<file path="config.mk">
export PLATFORM = asap7
export DESIGN_NAME = uart_rx_operand
export DESIGN_NICKNAME = d
export VERILOG_FILES = /design/src/rtl/uart_rx_operand_pkg.sv /design/src/rtl/uart_rx_operand_byte.sv /design/src/rtl/uart_rx_operand.sv
export SDC_FILE = /design/constraint.sdc
export NUM_CORES = 1
export LEC_CHECK = 0
export BUFFER_PORTS_ARGS = -buffer_cell BUFx2_ASAP7_75t_R
export CAP_MARGIN = 5
export CORE_ASPECT_RATIO = 1.75
export CORE_MARGIN = 1
export CORE_UTILIZATION = 35
export CORNER = BC
export DETAILED_ROUTE_END_ITERATION = 10
export GPL_TIMING_DRIVEN = 0
export SYNTH_ARGS = -nofsm -noshare
export SYNTH_HDL_FRONTEND = slang
export SYNTH_SLANG_ARGS = --single-unit
</file>
<file path="constraint.sdc">
# times in ps, capacitances in fF
create_clock -name clk -period 690 [get_ports clk]
set_input_delay 34.5 -clock clk [delete_from_list [all_inputs] [get_ports clk]]
set_output_delay 34.5 -clock clk [all_outputs]
set_load 2 [all_outputs]
</file>
<file path="src/rtl/uart_rx_operand_pkg.sv">
// Shared definitions for the UART operand receiver: ASCII constants,
// deframer state encoding, default line parameters and hex helpers.
// Optional build macro: UART_RX_PARITY_EN (8E1 framing with a PARITY state).
package uart_rx_operand_pkg;

    localparam int DEF_CLK_FREQ = 100_000_000;
    localparam int DEF_BAUD     = 9600;

    localparam logic [7:0] ASCII_CR   = 8'h0D;
    localparam logic [7:0] ASCII_LF   = 8'h0A;
    localparam logic [7:0] ASCII_ZERO = 8'h30;
    localparam logic [7:0] ASCII_NINE = 8'h39;
    localparam logic [7:0] ASCII_UC_A = 8'h41;
    localparam logic [7:0] ASCII_UC_F = 8'h46;
    localparam logic [7:0] ASCII_LC_A = 8'h61;
    localparam logic [7:0] ASCII_LC_F = 8'h66;

    // Deframer states; PARITY only exists in the 8E1 build.
    typedef enum logic [2:0] {
        RX_IDLE   = 3'd0,
        RX_START  = 3'd1,
        RX_DATA   = 3'd2,
`ifdef UART_RX_PARITY_EN
        RX_PARITY = 3'd3,
`endif
        RX_STOP   = 3'd4
    } rx_state_e;

    function automatic logic is_hex(input logic [7:0] c);
        return ((c >= ASCII_ZERO) && (c <= ASCII_NINE)) ||
               ((c >= ASCII_UC_A) && (c <= ASCII_UC_F)) ||
               ((c >= ASCII_LC_A) && (c <= ASCII_LC_F));
    endfunction

    function automatic logic is_term(input logic [7:0] c);
        return (c == ASCII_CR) || (c == ASCII_LF);
    endfunction

    // Nibble value of a character already known to be a hex digit.
    function automatic logic [3:0] hex_nibble(input logic [7:0] c);
        logic [3:0] n;
        if (c <= ASCII_NINE) begin
            n = 4'(c - ASCII_ZERO);
        end else if (c <= ASCII_UC_F) begin
            n = 4'(c - 8'h37);
        end else begin
            n = 4'(c - 8'h57);
        end
        return n;
    endfunction

endpackage

</file>
<file path="src/rtl/uart_rx_operand_byte.sv">
// Byte deframer: 2-flop synchronizer, baud counter and deframer FSM.
// Emits rx_data/rx_valid for good frames and frame_err for a low stop bit.
// With UART_RX_PARITY_EN a PARITY state checks even parity (parity_err).
// Handshake: rx_valid is a single-cycle strobe with no ready; rx_data is
// valid in that cycle and holds its value until the next good byte.
module uart_rx_byte
    import uart_rx_operand_pkg::*;
#(
    parameter int CLKS_PER_BIT = 16
) (
    input  logic       clk,
    input  logic       rst,
    input  logic       rxd,
    output logic [7:0] rx_data,
    output logic       rx_valid,
    output logic       frame_err
`ifdef UART_RX_PARITY_EN
    , output logic     parity_err
`endif
);

    localparam int CW = (CLKS_PER_BIT > 2) ? $clog2(CLKS_PER_BIT) : 1;
    localparam logic [CW-1:0] BIT_LAST  = CW'(CLKS_PER_BIT - 1);
    localparam logic [CW-1:0] HALF_LAST = CW'(CLKS_PER_BIT / 2 - 1);

    logic          sync_1;
    logic          rxs;
    logic          armed;
    logic [CW-1:0] cnt;
    logic [2:0]    bit_idx;
    logic [7:0]    shift;
    logic          bit_tick;
    logic          half_tick;
`ifdef UART_RX_PARITY_EN
    logic          par_bad;
`endif

    // Current deframer state; kept as a named signal for checkers.
    rx_state_e     state;
    rx_state_e     state_next;

    assign bit_tick  = (cnt == BIT_LAST);
    assign half_tick = (cnt == HALF_LAST);

    // Two-flop synchronizer, preset to the idle (high) line level.
    always_ff @(posedge clk) begin
        if (rst) begin
            sync_1 <= 1'b1;
            rxs    <= 1'b1;
        end else begin
            sync_1 <= rxd;
            rxs    <= sync_1;
        end
    end

    // Deframer state register.
    always_ff @(posedge clk) begin
        if (rst) begin
            state <= RX_IDLE;
        end else begin
            state <= state_next;
        end
    end

    // Next-state logic; a start is only taken once the line was seen high in IDLE.
    always_comb begin
        state_next = state;
        case (state)
            RX_IDLE: begin
                if (armed && !rxs) begin
                    state_next = RX_START;
                end
            end
            RX_START: begin
                if (half_tick) begin
                    state_next = rxs ? RX_IDLE : RX_DATA;
                end
            end
            RX_DATA: begin
                if (bit_tick && (bit_idx == 3'd7)) begin
`ifdef UART_RX_PARITY_EN
                    state_next = RX_PARITY;
`else
                    state_next = RX_STOP;
`endif
                end
            end
`ifdef UART_RX_PARITY_EN
            RX_PARITY: begin
                if (bit_tick) begin
                    state_next = RX_STOP;
                end
            end
`endif
            RX_STOP: begin
                if (bit_tick) begin
                    state_next = RX_IDLE;
                end
            end
            default: state_next = RX_IDLE;
        endcase
    end

    // Baud counter, data shift register and registered result strobes.
    always_ff @(posedge clk) begin
        if (rst) begin
            armed     <= 1'b0;
            cnt       <= '0;
            bit_idx   <= 3'd0;
            shift     <= 8'd0;
            rx_data   <= 8'd0;
            rx_valid  <= 1'b0;
            frame_err <= 1'b0;
`ifdef UART_RX_PARITY_EN
            par_bad    <= 1'b0;
            parity_err <= 1'b0;
`endif
        end else begin
            rx_valid  <= 1'b0;
            frame_err <= 1'b0;
            armed     <= 1'b0;
`ifdef UART_RX_PARITY_EN
            parity_err <= 1'b0;
`endif
            case (state)
                RX_IDLE: begin
                    cnt     <= '0;
                    bit_idx <= 3'd0;
                    armed   <= rxs;
`ifdef UART_RX_PARITY_EN
                    par_bad <= 1'b0;
`endif
                end
                RX_START: begin
                    cnt <= half_tick ? '0 : cnt + CW'(1);
                end
                RX_DATA: begin
                    if (bit_tick) begin
                        cnt     <= '0;
                        shift   <= {rxs, shift[7:1]};
                        bit_idx <= bit_idx + 3'd1;
                    end else begin
                        cnt <= cnt + CW'(1);
                    end
                end
`ifdef UART_RX_PARITY_EN
                RX_PARITY: begin
                    if (bit_tick) begin
                        cnt     <= '0;
                        par_bad <= rxs ^ (^shift);
                    end else begin
                        cnt <= cnt + CW'(1);
                    end
                end
`endif
                RX_STOP: begin
                    if (bit_tick) begin
                        cnt <= '0;
                        if (!rxs) begin
                            frame_err <= 1'b1;
`ifdef UART_RX_PARITY_EN
                        end else if (par_bad) begin
                            parity_err <= 1'b1;
`endif
                        end else begin
                            rx_valid <= 1'b1;
                            rx_data  <= shift;
                        end
                    end else begin
                        cnt <= cnt + CW'(1);
                    end
                end
                default: cnt <= '0;
            endcase
        end
    end

endmodule

</file>
<file path="src/rtl/uart_rx_operand.sv">
// UART operand receiver: deframes serial bytes and assembles ASCII hex
// digits into a 64-bit right-justified operand, terminated by CR or LF.
// Optional build macro: UART_RX_PARITY_EN adds the parity_err output.
// Handshake: rx_valid and operand_valid are single-cycle strobes with no
// back-pressure; the data bus is valid in the strobe cycle and then held.
module uart_rx_operand
    import uart_rx_operand_pkg::*;
#(
    parameter int CLK_FREQ     = DEF_CLK_FREQ,
    parameter int BAUD         = DEF_BAUD,
    parameter int CLKS_PER_BIT = CLK_FREQ / BAUD
) (
    input  logic        clk,
    input  logic        rst,
    input  logic        UART_RXD,
    output logic [7:0]  rx_data,
    output logic        rx_valid,
    output logic [63:0] operand,
    output logic        operand_valid,
    output logic [4:0]  digit_count,
    output logic        frame_err,
    output logic        bad_char,
    output logic        overflow
`ifdef UART_RX_PARITY_EN
    , output logic      parity_err
`endif
);

    logic [63:0] acc;

    uart_rx_byte #(
        .CLKS_PER_BIT(CLKS_PER_BIT)
    ) u_byte (
        .clk       (clk),
        .rst       (rst),
        .rxd       (UART_RXD),
        .rx_data   (rx_data),
        .rx_valid  (rx_valid),
        .frame_err (frame_err)
`ifdef UART_RX_PARITY_EN
        , .parity_err(parity_err)
`endif
    );

    // Hex parser: acts on each good byte the cycle after rx_valid.
    always_ff @(posedge clk) begin
        if (rst) begin
            acc           <= 64'd0;
            digit_count   <= 5'd0;
            operand       <= 64'd0;
            operand_valid <= 1'b0;
            bad_char      <= 1'b0;
            overflow      <= 1'b0;
        end else begin
            operand_valid <= 1'b0;
            bad_char      <= 1'b0;
            if (rx_valid) begin
                if (is_hex(rx_data)) begin
                    if (digit_count != 5'd16) begin
                        acc         <= {acc[59:0], hex_nibble(rx_data)};
                        digit_count <= digit_count + 5'd1;
                    end else begin
                        overflow <= 1'b1;
                    end
                end else if (is_term(rx_data)) begin
                    // An empty line (e.g. the LF of a CR LF pair) is ignored.
                    if (digit_count != 5'd0) begin
                        operand       <= acc;
                        operand_valid <= 1'b1;
                        acc           <= 64'd0;
                        digit_count   <= 5'd0;
                        overflow      <= 1'b0;
                    end
                end else begin
                    bad_char    <= 1'b1;
                    acc         <= 64'd0;
                    digit_count <= 5'd0;
                    overflow    <= 1'b0;
                end
            end
        end
    end

endmodule

</file>
==> flow_summary.yaml, run 1 <==
setup_path:
  worstReg2RegStart: "u_byte.rx_data[2]"
  rr_worst_depth: 7
  reg2reg_slack_ps: 436
  critical_path_class: "reg -> reg"
  start_kind: "flip-flop"
  end_kind: "flip-flop"
  crit_fanout: 10
  r2r-end: "acc[50]"
  required_ps: 735
  arrival_ps: 299
timing:
  period_minus_slack_ps: 254
  worst_pin_slew_ps: 58.4
  clock.fmax_mhz: 3930
  slew_viol_final: 0
  period_share: 0.368
  holdWs_ps: 2.86
  finClkSkew_ps: 5.63
  setup_violations: 0
  final.setup.tns_ps: 0
  rsz0062_at_grt: "false"
  slew_headroom: 0.818
  final-hold-violation-count: 0
yosys:
  synth_area_leader_cell: "DFFHQNx1"
  ys_types: 35
  yosysMostFrequentCell: "DFFHQNx1"
  syn_area_per_cell_um2: 0.146
  synth_area_um2: 102
  synthArstFlopShare: 0
  synth_nets: 701
  ys_dominant_reg_cell: "DFFHQNx1"
  synth_top_area_share: 0.506
  synth_common_cells: "DFFHQNx1, INVx1, NAND2x1"
  seq_area_frac_synth: 0.506
  synth-seq-cells: 177
  yosysWarnings: 1
  syn_inst: 698
  ys_top_cells_by_area: "DFFHQNx1, OA211x2, OAI22x1"
route:
  m4_length_um: 96
  vias: 6301
  wl_m2_um: 784
  remaining_drc_errors: 0
  dr.pass1.iters: 3
  wl_m3_um: 1020
  wl_per_cell_um: 1.99
  drtIter0Drc: 180
  postRouteAntennaNets: 0
  vias_per_cell: 6.42
  drt-total-wl_um: 1950
place:
  hpwl_um: 1460
  numPortBuffers: 83
  gp_congestion: 0.540
cts:
  cts.path.max_buffers: 2
  postCtsSetupRepairBufs: 0
  cts_root_buf: "BUFx8"
  cts_buffers: 17
  clkTransAtPathRegs_ps: 11
  htree_levels: 4
  cts_sinks: 177
  tritoncts: "done"
  clk_latency_ps: 61
floorplanning:
  rows: 83
  coreArea_um2: 288
  initial_core_util: 0.354
  pin_count: 85
  die_w_um: 14.9
  die_y_um: 24.6
  die_area_um2: 367
layout:
  final_nets: 806
  area_delta_synth_final_pct: 19.2
  diodes: 0
  filler_cell_count: 1405
  drive_gt1_frac: 0.358
worst_hold_path:
  holdPathStages: 3
  hp-start: "rst"
  holdPathEnd: "digit_count[2]"
  hp-class: "in -> reg"
global_route:
  grt_max_degree: 17
  globalRouteTotalUtil: 0.0653
  grt_pass1_wl_um: 3030
  grt_pass1_vias: 5952
  grt_overflow: 0
power:
  p_leak_nw: 83.9
  peakVddDrop_uv: 2460
  power_density_nw_per_um2: 7610
  power.total_uw: 926
run_status:
  status: "finished, final reports clean"
run:
  drv_cap: 0
[worst max-delay path: stages, from the launching register on]
cell and delay, ps:
DFFHQNx1 54, AO21x1 21, AND5x1 34, AO21x1 29, AO221x1 35, NAND2x2 24, BUFx6f 25, OAI22x1 12
[logic make-up (layout without fill, tap and decap cells)]
family / count (synthesis) / count (layout) / synth area share
AND/OR/NAND/NOR: 185 / 185 / 0.167
AO/OA/AOI/OAI: 183 / 183 / 0.222
flip-flops: 177 / 177 / 0.506
buffers and inverters: 145 / 263 / 0.0921
XOR/XNOR: 8 / 8 / 0.0127
[placed cells by master, fill, tap and decap left out, types with 5 or more instances in the layout]
cell / instances
AND2x2: 10
AND3x1: 29
AND4x1: 9
AO21x1: 15
BUFx12f: 6
BUFx16f: 16
BUFx2: 110
BUFx3: 7
BUFx6f: 7
DFFHQNx1: 177
INVx1: 98
NAND2x1: 95
NOR2x1: 9
OA211x2: 86
OA21x2: 9
OAI22x1: 62
OR2x2: 8
OR4x1: 5
[flip-flops by register name (all words and copies together), names as in the netlist, 3 cells and up]
name	count
digit_count	5
u_byte.bit_idx	3
u_byte.state	3
u_byte.cnt	14
acc	64
operand	64
u_byte.rx_data	8
u_byte.shift	8
[worst max path at each step]
stage	from	slack, ps	depth (start not counted)	to
global placement	u_byte.rx_data[2]	443	7	acc[61]
global route	u_byte.rx_data[2]	431	7	acc[48]
detailed placement	u_byte.rx_data[2]	443	7	acc[61]
finish	u_byte.rx_data[2]	436	7	acc[50]
CTS	u_byte.rx_data[2]	439	7	acc[32]
floorplan	u_byte.cnt[0]	457	6	u_byte.cnt[13]
[through the flow]
stage	util	instances	cell area (µm²)	setup WS, ps
2_1_floorplan	-	698	102	457
3_3_place_gp	0.392	947	113	443
3_5_place_dp	0.392	947	113	443
4_1_cts	0.422	982	122	439
5_1_grt	0.422	982	122	431
6_report	0.422	982	122	436
[final cells by class]
type                            count  area (µm²)  share of cell area
Inverter                          102        4.52              0.0372
Clock inverter                      6       0.539             0.00443
Multi-Input combinational cell    376        41.0               0.337
Tap cell                          166        4.84              0.0398
Sequential cell                   177        51.6               0.424
Clock buffer                       26        7.95              0.0653
Buffer                             43        4.88              0.0401
Timing Repair Buffer               86        6.27              0.0515
[power by group]
part           internal (mW)  switching (mW)
Combinational        0.00979          0.0152
Sequential             0.390         0.00155
Clock                  0.338           0.172
Total                  0.737           0.188
[timing repair]
action / in CTS / in global routing
gates resized for setup: 0 / 0
hold endpoints to repair: 4 / 0
hold buffers: 3 / 0
endpoints found under the setup margin: 0 / 0
[per-layer routing]
metal	global-route usage	share of wire	up-vias
M5	0.0217	0.028	0
M6	0	0	0
M7	0	0	-
M1	-	-	2593
M3	0.140	0.52	211
M4	0.0241	0.049	57
M2	0.132	0.40	3440
Power figures use the tool's default switching activity.
==> inputs of run 2 (changes only) <==
clock period = 220 ps   (was 690 ps; I/O delays follow)
==> run 2 against run 1 <==
Net effect: the run now ends with negative setup slack unresolved; combinational power rose to 3.8 times the previous value; clock power rose to 3.0 times the previous value; via count increased by 4.9%; critical endpoint is now acc[35].
==> flow_summary.yaml, run 2 (synthesis gave the netlist of run 1 again) <==
run_status:
  status: "finished with violations"
  violations: "negative setup slack"
layout:
  instances_no_fill: 1034
  largest_registers: "acc (64), operand (64), u_byte.cnt (14)"
  finalCoreUtilization: 0.452
  final_common_cell: "DFFHQNx1"
  filler_cell_count: 1384
  drive_gt1_frac: 0.410
  diodes: 0
  final_nets: 859
  area_delta_synth_final_pct: 27.4
  mostFrequentLayoutCells: "DFFHQNx1, BUFx2, INVx1"
setup_path:
  worstReg2RegStart: "u_byte.rx_data[3]"
  arrival_ps: 269
  required_ps: 264
  reg2reg_slack_ps: -5
  crit_fanout: 6
  critical_path_class: "reg -> reg"
  start_kind: "flip-flop"
  r2r-end: "acc[35]"
  end_kind: "flip-flop"
  rr_worst_depth: 8
route:
  vias: 6607
  drt-total-wl_um: 2100
  drtIter0Drc: 192
  vias_per_cell: 6.39
  wl_per_cell_um: 2.03
  postRouteAntennaNets: 0
  remaining_drc_errors: 0
  dr.pass1.iters: 4
worst_hold_path:
  holdPathEnd: "u_byte.sync_1"
  hp-start: "rst"
  holdPathStages: 5
  hp-class: "in -> reg"
timing:
  setup_violations: 47
  period_minus_slack_ps: 225
  final-hold-violation-count: 0
  worst_pin_slew_ps: 56.9
  slew_viol_final: 0
  holdWs_ps: 5.01
  period_share: 1.02
  rsz0062_at_grt: "true"
  layout_setup_ws_ps: -5.07
  slew_headroom: 0.822
  clock.fmax_mhz: 4440
  finClkSkew_ps: 8.23
  final.setup.tns_ps: -103
power:
  p_leak_nw: 97.0
  power_density_nw_per_um2: 22100
  peakVddDrop_uv: 7200
  power.total_mw: 2.88
run:
  drv_cap: 0
global_route:
  grt_pass1_vias: 6158
  grt.busiest_layer: "M3"
  grt_pass1_wl_um: 3180
  grt_max_degree: 17
  m2_usage: 0.139
  m4_usage: 0.0252
  globalRouteTotalUtil: 0.0694
  grt_overflow: 0
  grt.m3_usage: 0.151
floorplanning:
  die_w_um: 14.9
  initial_core_util: 0.354
  pin_count: 85
  coreArea_um2: 288
  die_y_um: 24.6
  die_area_um2: 367
  rows: 83
place:
  gp_congestion: 0.542
  hpwl_um: 1450
  numPortBuffers: 83
  dpl.cell_count: 947
cts:
  clk_latency_ps: 63
  cts_root_buf: "BUFx8"
  cts_sinks: 177
  cts_buffers: 17
  htree_levels: 4
  cts.path.max_buffers: 2
  tritoncts: "done"
  clkTransAtPathRegs_ps: 11
-- run 2: what timing repair did --
| action | in CTS | in global routing |
|---|---|---|
| cloned | 9 | 8 |
| setup endpoints to repair | 126 | 118 |
| endpoints found under the hold margin | 8 | 0 |
| pin swaps | 12 | 19 |
| resized for setup | 38 | 46 |
| setup buffers | 23 | 12 |
| hold buffers | 8 | 0 |
-- run 2: critical path, stage by stage (launching register included) --
cell and delay [ps]:
DFFHQNx1 44, INVx2 8, AND4x1 12, OA211x2 31
OA21x2 21, OR4x2 35, BUFx6f 20, BUFx6f 20
OAI22x1 9
-- run 2: how the worst max path moves through the flow --
stage	to	slack, ps	start
after floorplan	u_byte.cnt[13]	-11	u_byte.cnt[0]
after global placement	operand[51]	-20	digit_count[0]
after detailed placement	u_byte.cnt[13]	-20	u_byte.cnt[0]
after CTS	acc[44]	0.1	u_byte.rx_data[3]
after global routing	acc[58]	-10	u_byte.rx_data[2]
final	acc[35]	-5	u_byte.rx_data[3]
-- run 2: metal layers --
metal  wire, µm  vias up
M1            -     2698
M2          793     3586
M3         1130      264
M4          120       59
M5           53        0
M6            0        0
M7            0        -
-- run 2: final cells by class --
cell class / count / area [µm²] / area share
Timing Repair Buffer: 141 / 12.9 / 0.0990
Tap cell: 166 / 4.84 / 0.0372
Clock buffer: 25 / 7.60 / 0.0584
Multi-Input combinational cell: 376 / 41.2 / 0.317
Sequential cell: 177 / 51.7 / 0.398
Buffer: 41 / 6.47 / 0.0498
Clock inverter: 6 / 0.787 / 0.00605
Inverter: 102 / 4.53 / 0.0349
-- run 2: metrics by stage --
stage                     area [µm²]  worst slack [ps]
after CTS                        126             0.113
final                            130             -5.07
after floorplan                  102             -10.6
after global routing             130             -10.4
after detailed placement         113             -19.5
after global placement           113             -19.8
-- run 2: power breakdown --
| part | internal [mW] | switching, mW | total, mW |
|---|---|---|---|
| sequential | 1.22 | 0.00492 | 1.23 |
| clock | 1.01 | 0.541 | 1.55 |
| combinational | 0.0437 | 0.0519 | 0.0957 |
| total | 2.28 | 0.598 | 2.88 |
==> inputs of run 3 (changes only) <==
CELL_PAD_IN_SITES_DETAIL_PLACEMENT = 1   (was default)
CELL_PAD_IN_SITES_GLOBAL_PLACEMENT = 2   (was default)
PLACE_DENSITY_LB_ADDON = 0.1   (was default)
==> run 3 against run 2 <==
Net effect: the flow still finishes with violations (negative setup slack); clock skew barely moved; sequential power barely moved; combinational power fell by 5.9%; non-clock buffer count fell by 10; final cell count fell by 0.77%; wire length rose by 10%; maximum frequency fell by 2.0%; register-to-register slack got worse by 5 ps; die area did not move.
==> flow_summary.yaml, run 3 (synthesis gave the netlist of run 1 again) <==
setup_path:
  r2r-end: "acc[39]"
  crit_fanout: 7
  rr_worst_depth: 8
  critical_path_class: "reg -> reg"
  required_ps: 264
  arrival_ps: 274
  reg2reg_slack_ps: -10
  end_kind: "flip-flop"
  worstReg2RegStart: "u_byte.rx_data[3]"
  start_kind: "flip-flop"
cts:
  cts_sinks: 177
  clkTransAtPathRegs_ps: 12
  tritoncts: "done"
  clk_latency_ps: 63
  cts_root_buf: "BUFx8"
  htree_levels: 4
  cts_buffers: 17
  cts.path.max_buffers: 2
timing:
  rsz0062_at_grt: "true"
  slew_viol_final: 0
  setup_violations: 60
  period_share: 1.04
  final-hold-violation-count: 0
  worst_pin_slew_ps: 73.4
  period_minus_slack_ps: 230
  clock.fmax_mhz: 4350
  slew_headroom: 0.771
  layout_setup_ws_ps: -9.63
  finClkSkew_ps: 8.28
floorplanning:
  coreArea_um2: 288
  initial_core_util: 0.354
  die_w_um: 14.9
  die_area_um2: 367
  die_y_um: 24.6
  rows: 83
  pin_count: 85
power:
  power_density_nw_per_um2: 22300
  power.total_mw: 2.85
  p_leak_nw: 93.1
  peakVddDrop_uv: 9880
global_route:
  grt_pass1_wl_um: 3570
  m2_usage: 0.153
  globalRouteTotalUtil: 0.0777
  grt_overflow: 0
  grt.m3_usage: 0.178
  grt_max_degree: 17
  grt_pass1_vias: 6646
  m4_usage: 0.0244
  grt.busiest_layer: "M3"
layout:
  stdcell_area_um2: 128
  filler_cell_count: 1724
  finalCoreUtilization: 0.444
  diodes: 0
  largest_registers: "acc (64), operand (64), u_byte.cnt (14)"
  area_delta_synth_final_pct: 25.3
  mostFrequentLayoutCells: "DFFHQNx1, BUFx2, INVx1"
  instances_no_fill: 1026
  final_common_cell: "DFFHQNx1"
  final_nets: 850
  drive_gt1_frac: 0.402
place:
  dpl.cell_count: 947
  hpwl_um: 1650
  numPortBuffers: 83
  dp_slack_ps: -23.8
  place_area_um2: 113
  gp_congestion: 0.534
worst_hold_path:
  hp-start: "rst"
  holdPathStages: 5
  hp-class: "in -> reg"
  holdPathEnd: "u_byte.state[0]"
route:
  wl_per_cell_um: 2.25
  drtIter0Drc: 161
  drt-total-wl_um: 2310
  remaining_drc_errors: 0
  vias_per_cell: 6.50
  vias: 6665
  postRouteAntennaNets: 0
  dr.pass1.iters: 3
run:
  drv_cap: 0
run_status:
  violations: "negative setup slack"
  status: "finished with violations"
==> run 3: cell types whose count changed in the layout (fill, tap and decap cells not counted), moves of 2 or more <==
cell      previous run  this run
BUFx12f             23        11
BUFx6f              16        19
DFFHQNx2             8         6
INVx3                3         5
DFFHQNx1           169       171
BUFx3               32        29
BUFx2              110       107
==> run 3: area by class of cell <==
type / instances / area, µm² / area share
clock inverters: 10 / 1.37 / 0.0107
multi-input cells: 377 / 41.5 / 0.325
clock buffers: 22 / 7.09 / 0.0554
repair buffers: 130 / 11.2 / 0.0872
well taps: 166 / 4.84 / 0.0379
plain buffers: 42 / 5.63 / 0.0440
inverters: 102 / 4.53 / 0.0355
flip-flops and latches: 177 / 51.7 / 0.404
==> run 3: worst max path at each step <==
| stage | cells past startpoint | slack (ps) | startpoint | to |
|---|---|---|---|---|
| 3_3_place_gp | 7 | -21 | u_byte.rx_data[1] | acc[46] |
| 2_1_floorplan | 6 | -11 | u_byte.cnt[0] | u_byte.cnt[13] |
| 4_1_cts | 8 | -6 | u_byte.rx_data[1] | acc[39] |
| 5_1_grt | 8 | -15 | u_byte.rx_data[3] | acc[28] |
| 3_5_place_dp | 6 | -24 | u_byte.cnt[0] | u_byte.cnt[13] |
| 6_report | 8 | -10 | u_byte.rx_data[3] | acc[39] |
==> run 3: metrics by stage <==
stage | hold slack [ps] | TNS, ps
detailed placement | 27.4 | -2295
CTS | 8.50 | -200
floorplan | 15.6 | -16.4
global route | 6.02 | -683
finish | 8.43 | -325
global placement | 27.3 | -2189
==> run 3: timing repair <==
action | CTS | global route
setup endpoints to repair | 126 | 128
pin swaps | 12 | 16
hold endpoints to repair | 8 | 0
setup buffers | 19 | 7
gates resized for setup | 38 | 30
hold buffers | 8 | 0
gates cloned | 10 | 4
==> run 3: report_power, final <==
| part | internal (mW) | switching, mW |
|---|---|---|
| registers | 1.22 | 0.00488 |
| logic | 0.0378 | 0.0523 |
| clock network | 0.970 | 0.560 |
==> run 3: worst max-delay path, cell delays in order, from the launching register on <==
cell      delay (ps)
DFFHQNx1          42
BUFx3             17
AO21x1            15
AND5x2            27
AO21x2            15
AO221x2           30
NAND2x2           19
BUFx6f            25
OAI22x1           11
==> run 3: per-layer routing <==
metal / up-vias / wire length [µm]
M3: 218 / 1300
M2: 3716 / 870
M4: 49 / 99
M5: 0 / 45
M7: - / 0
M1: 2682 / -
M6: 0 / 0
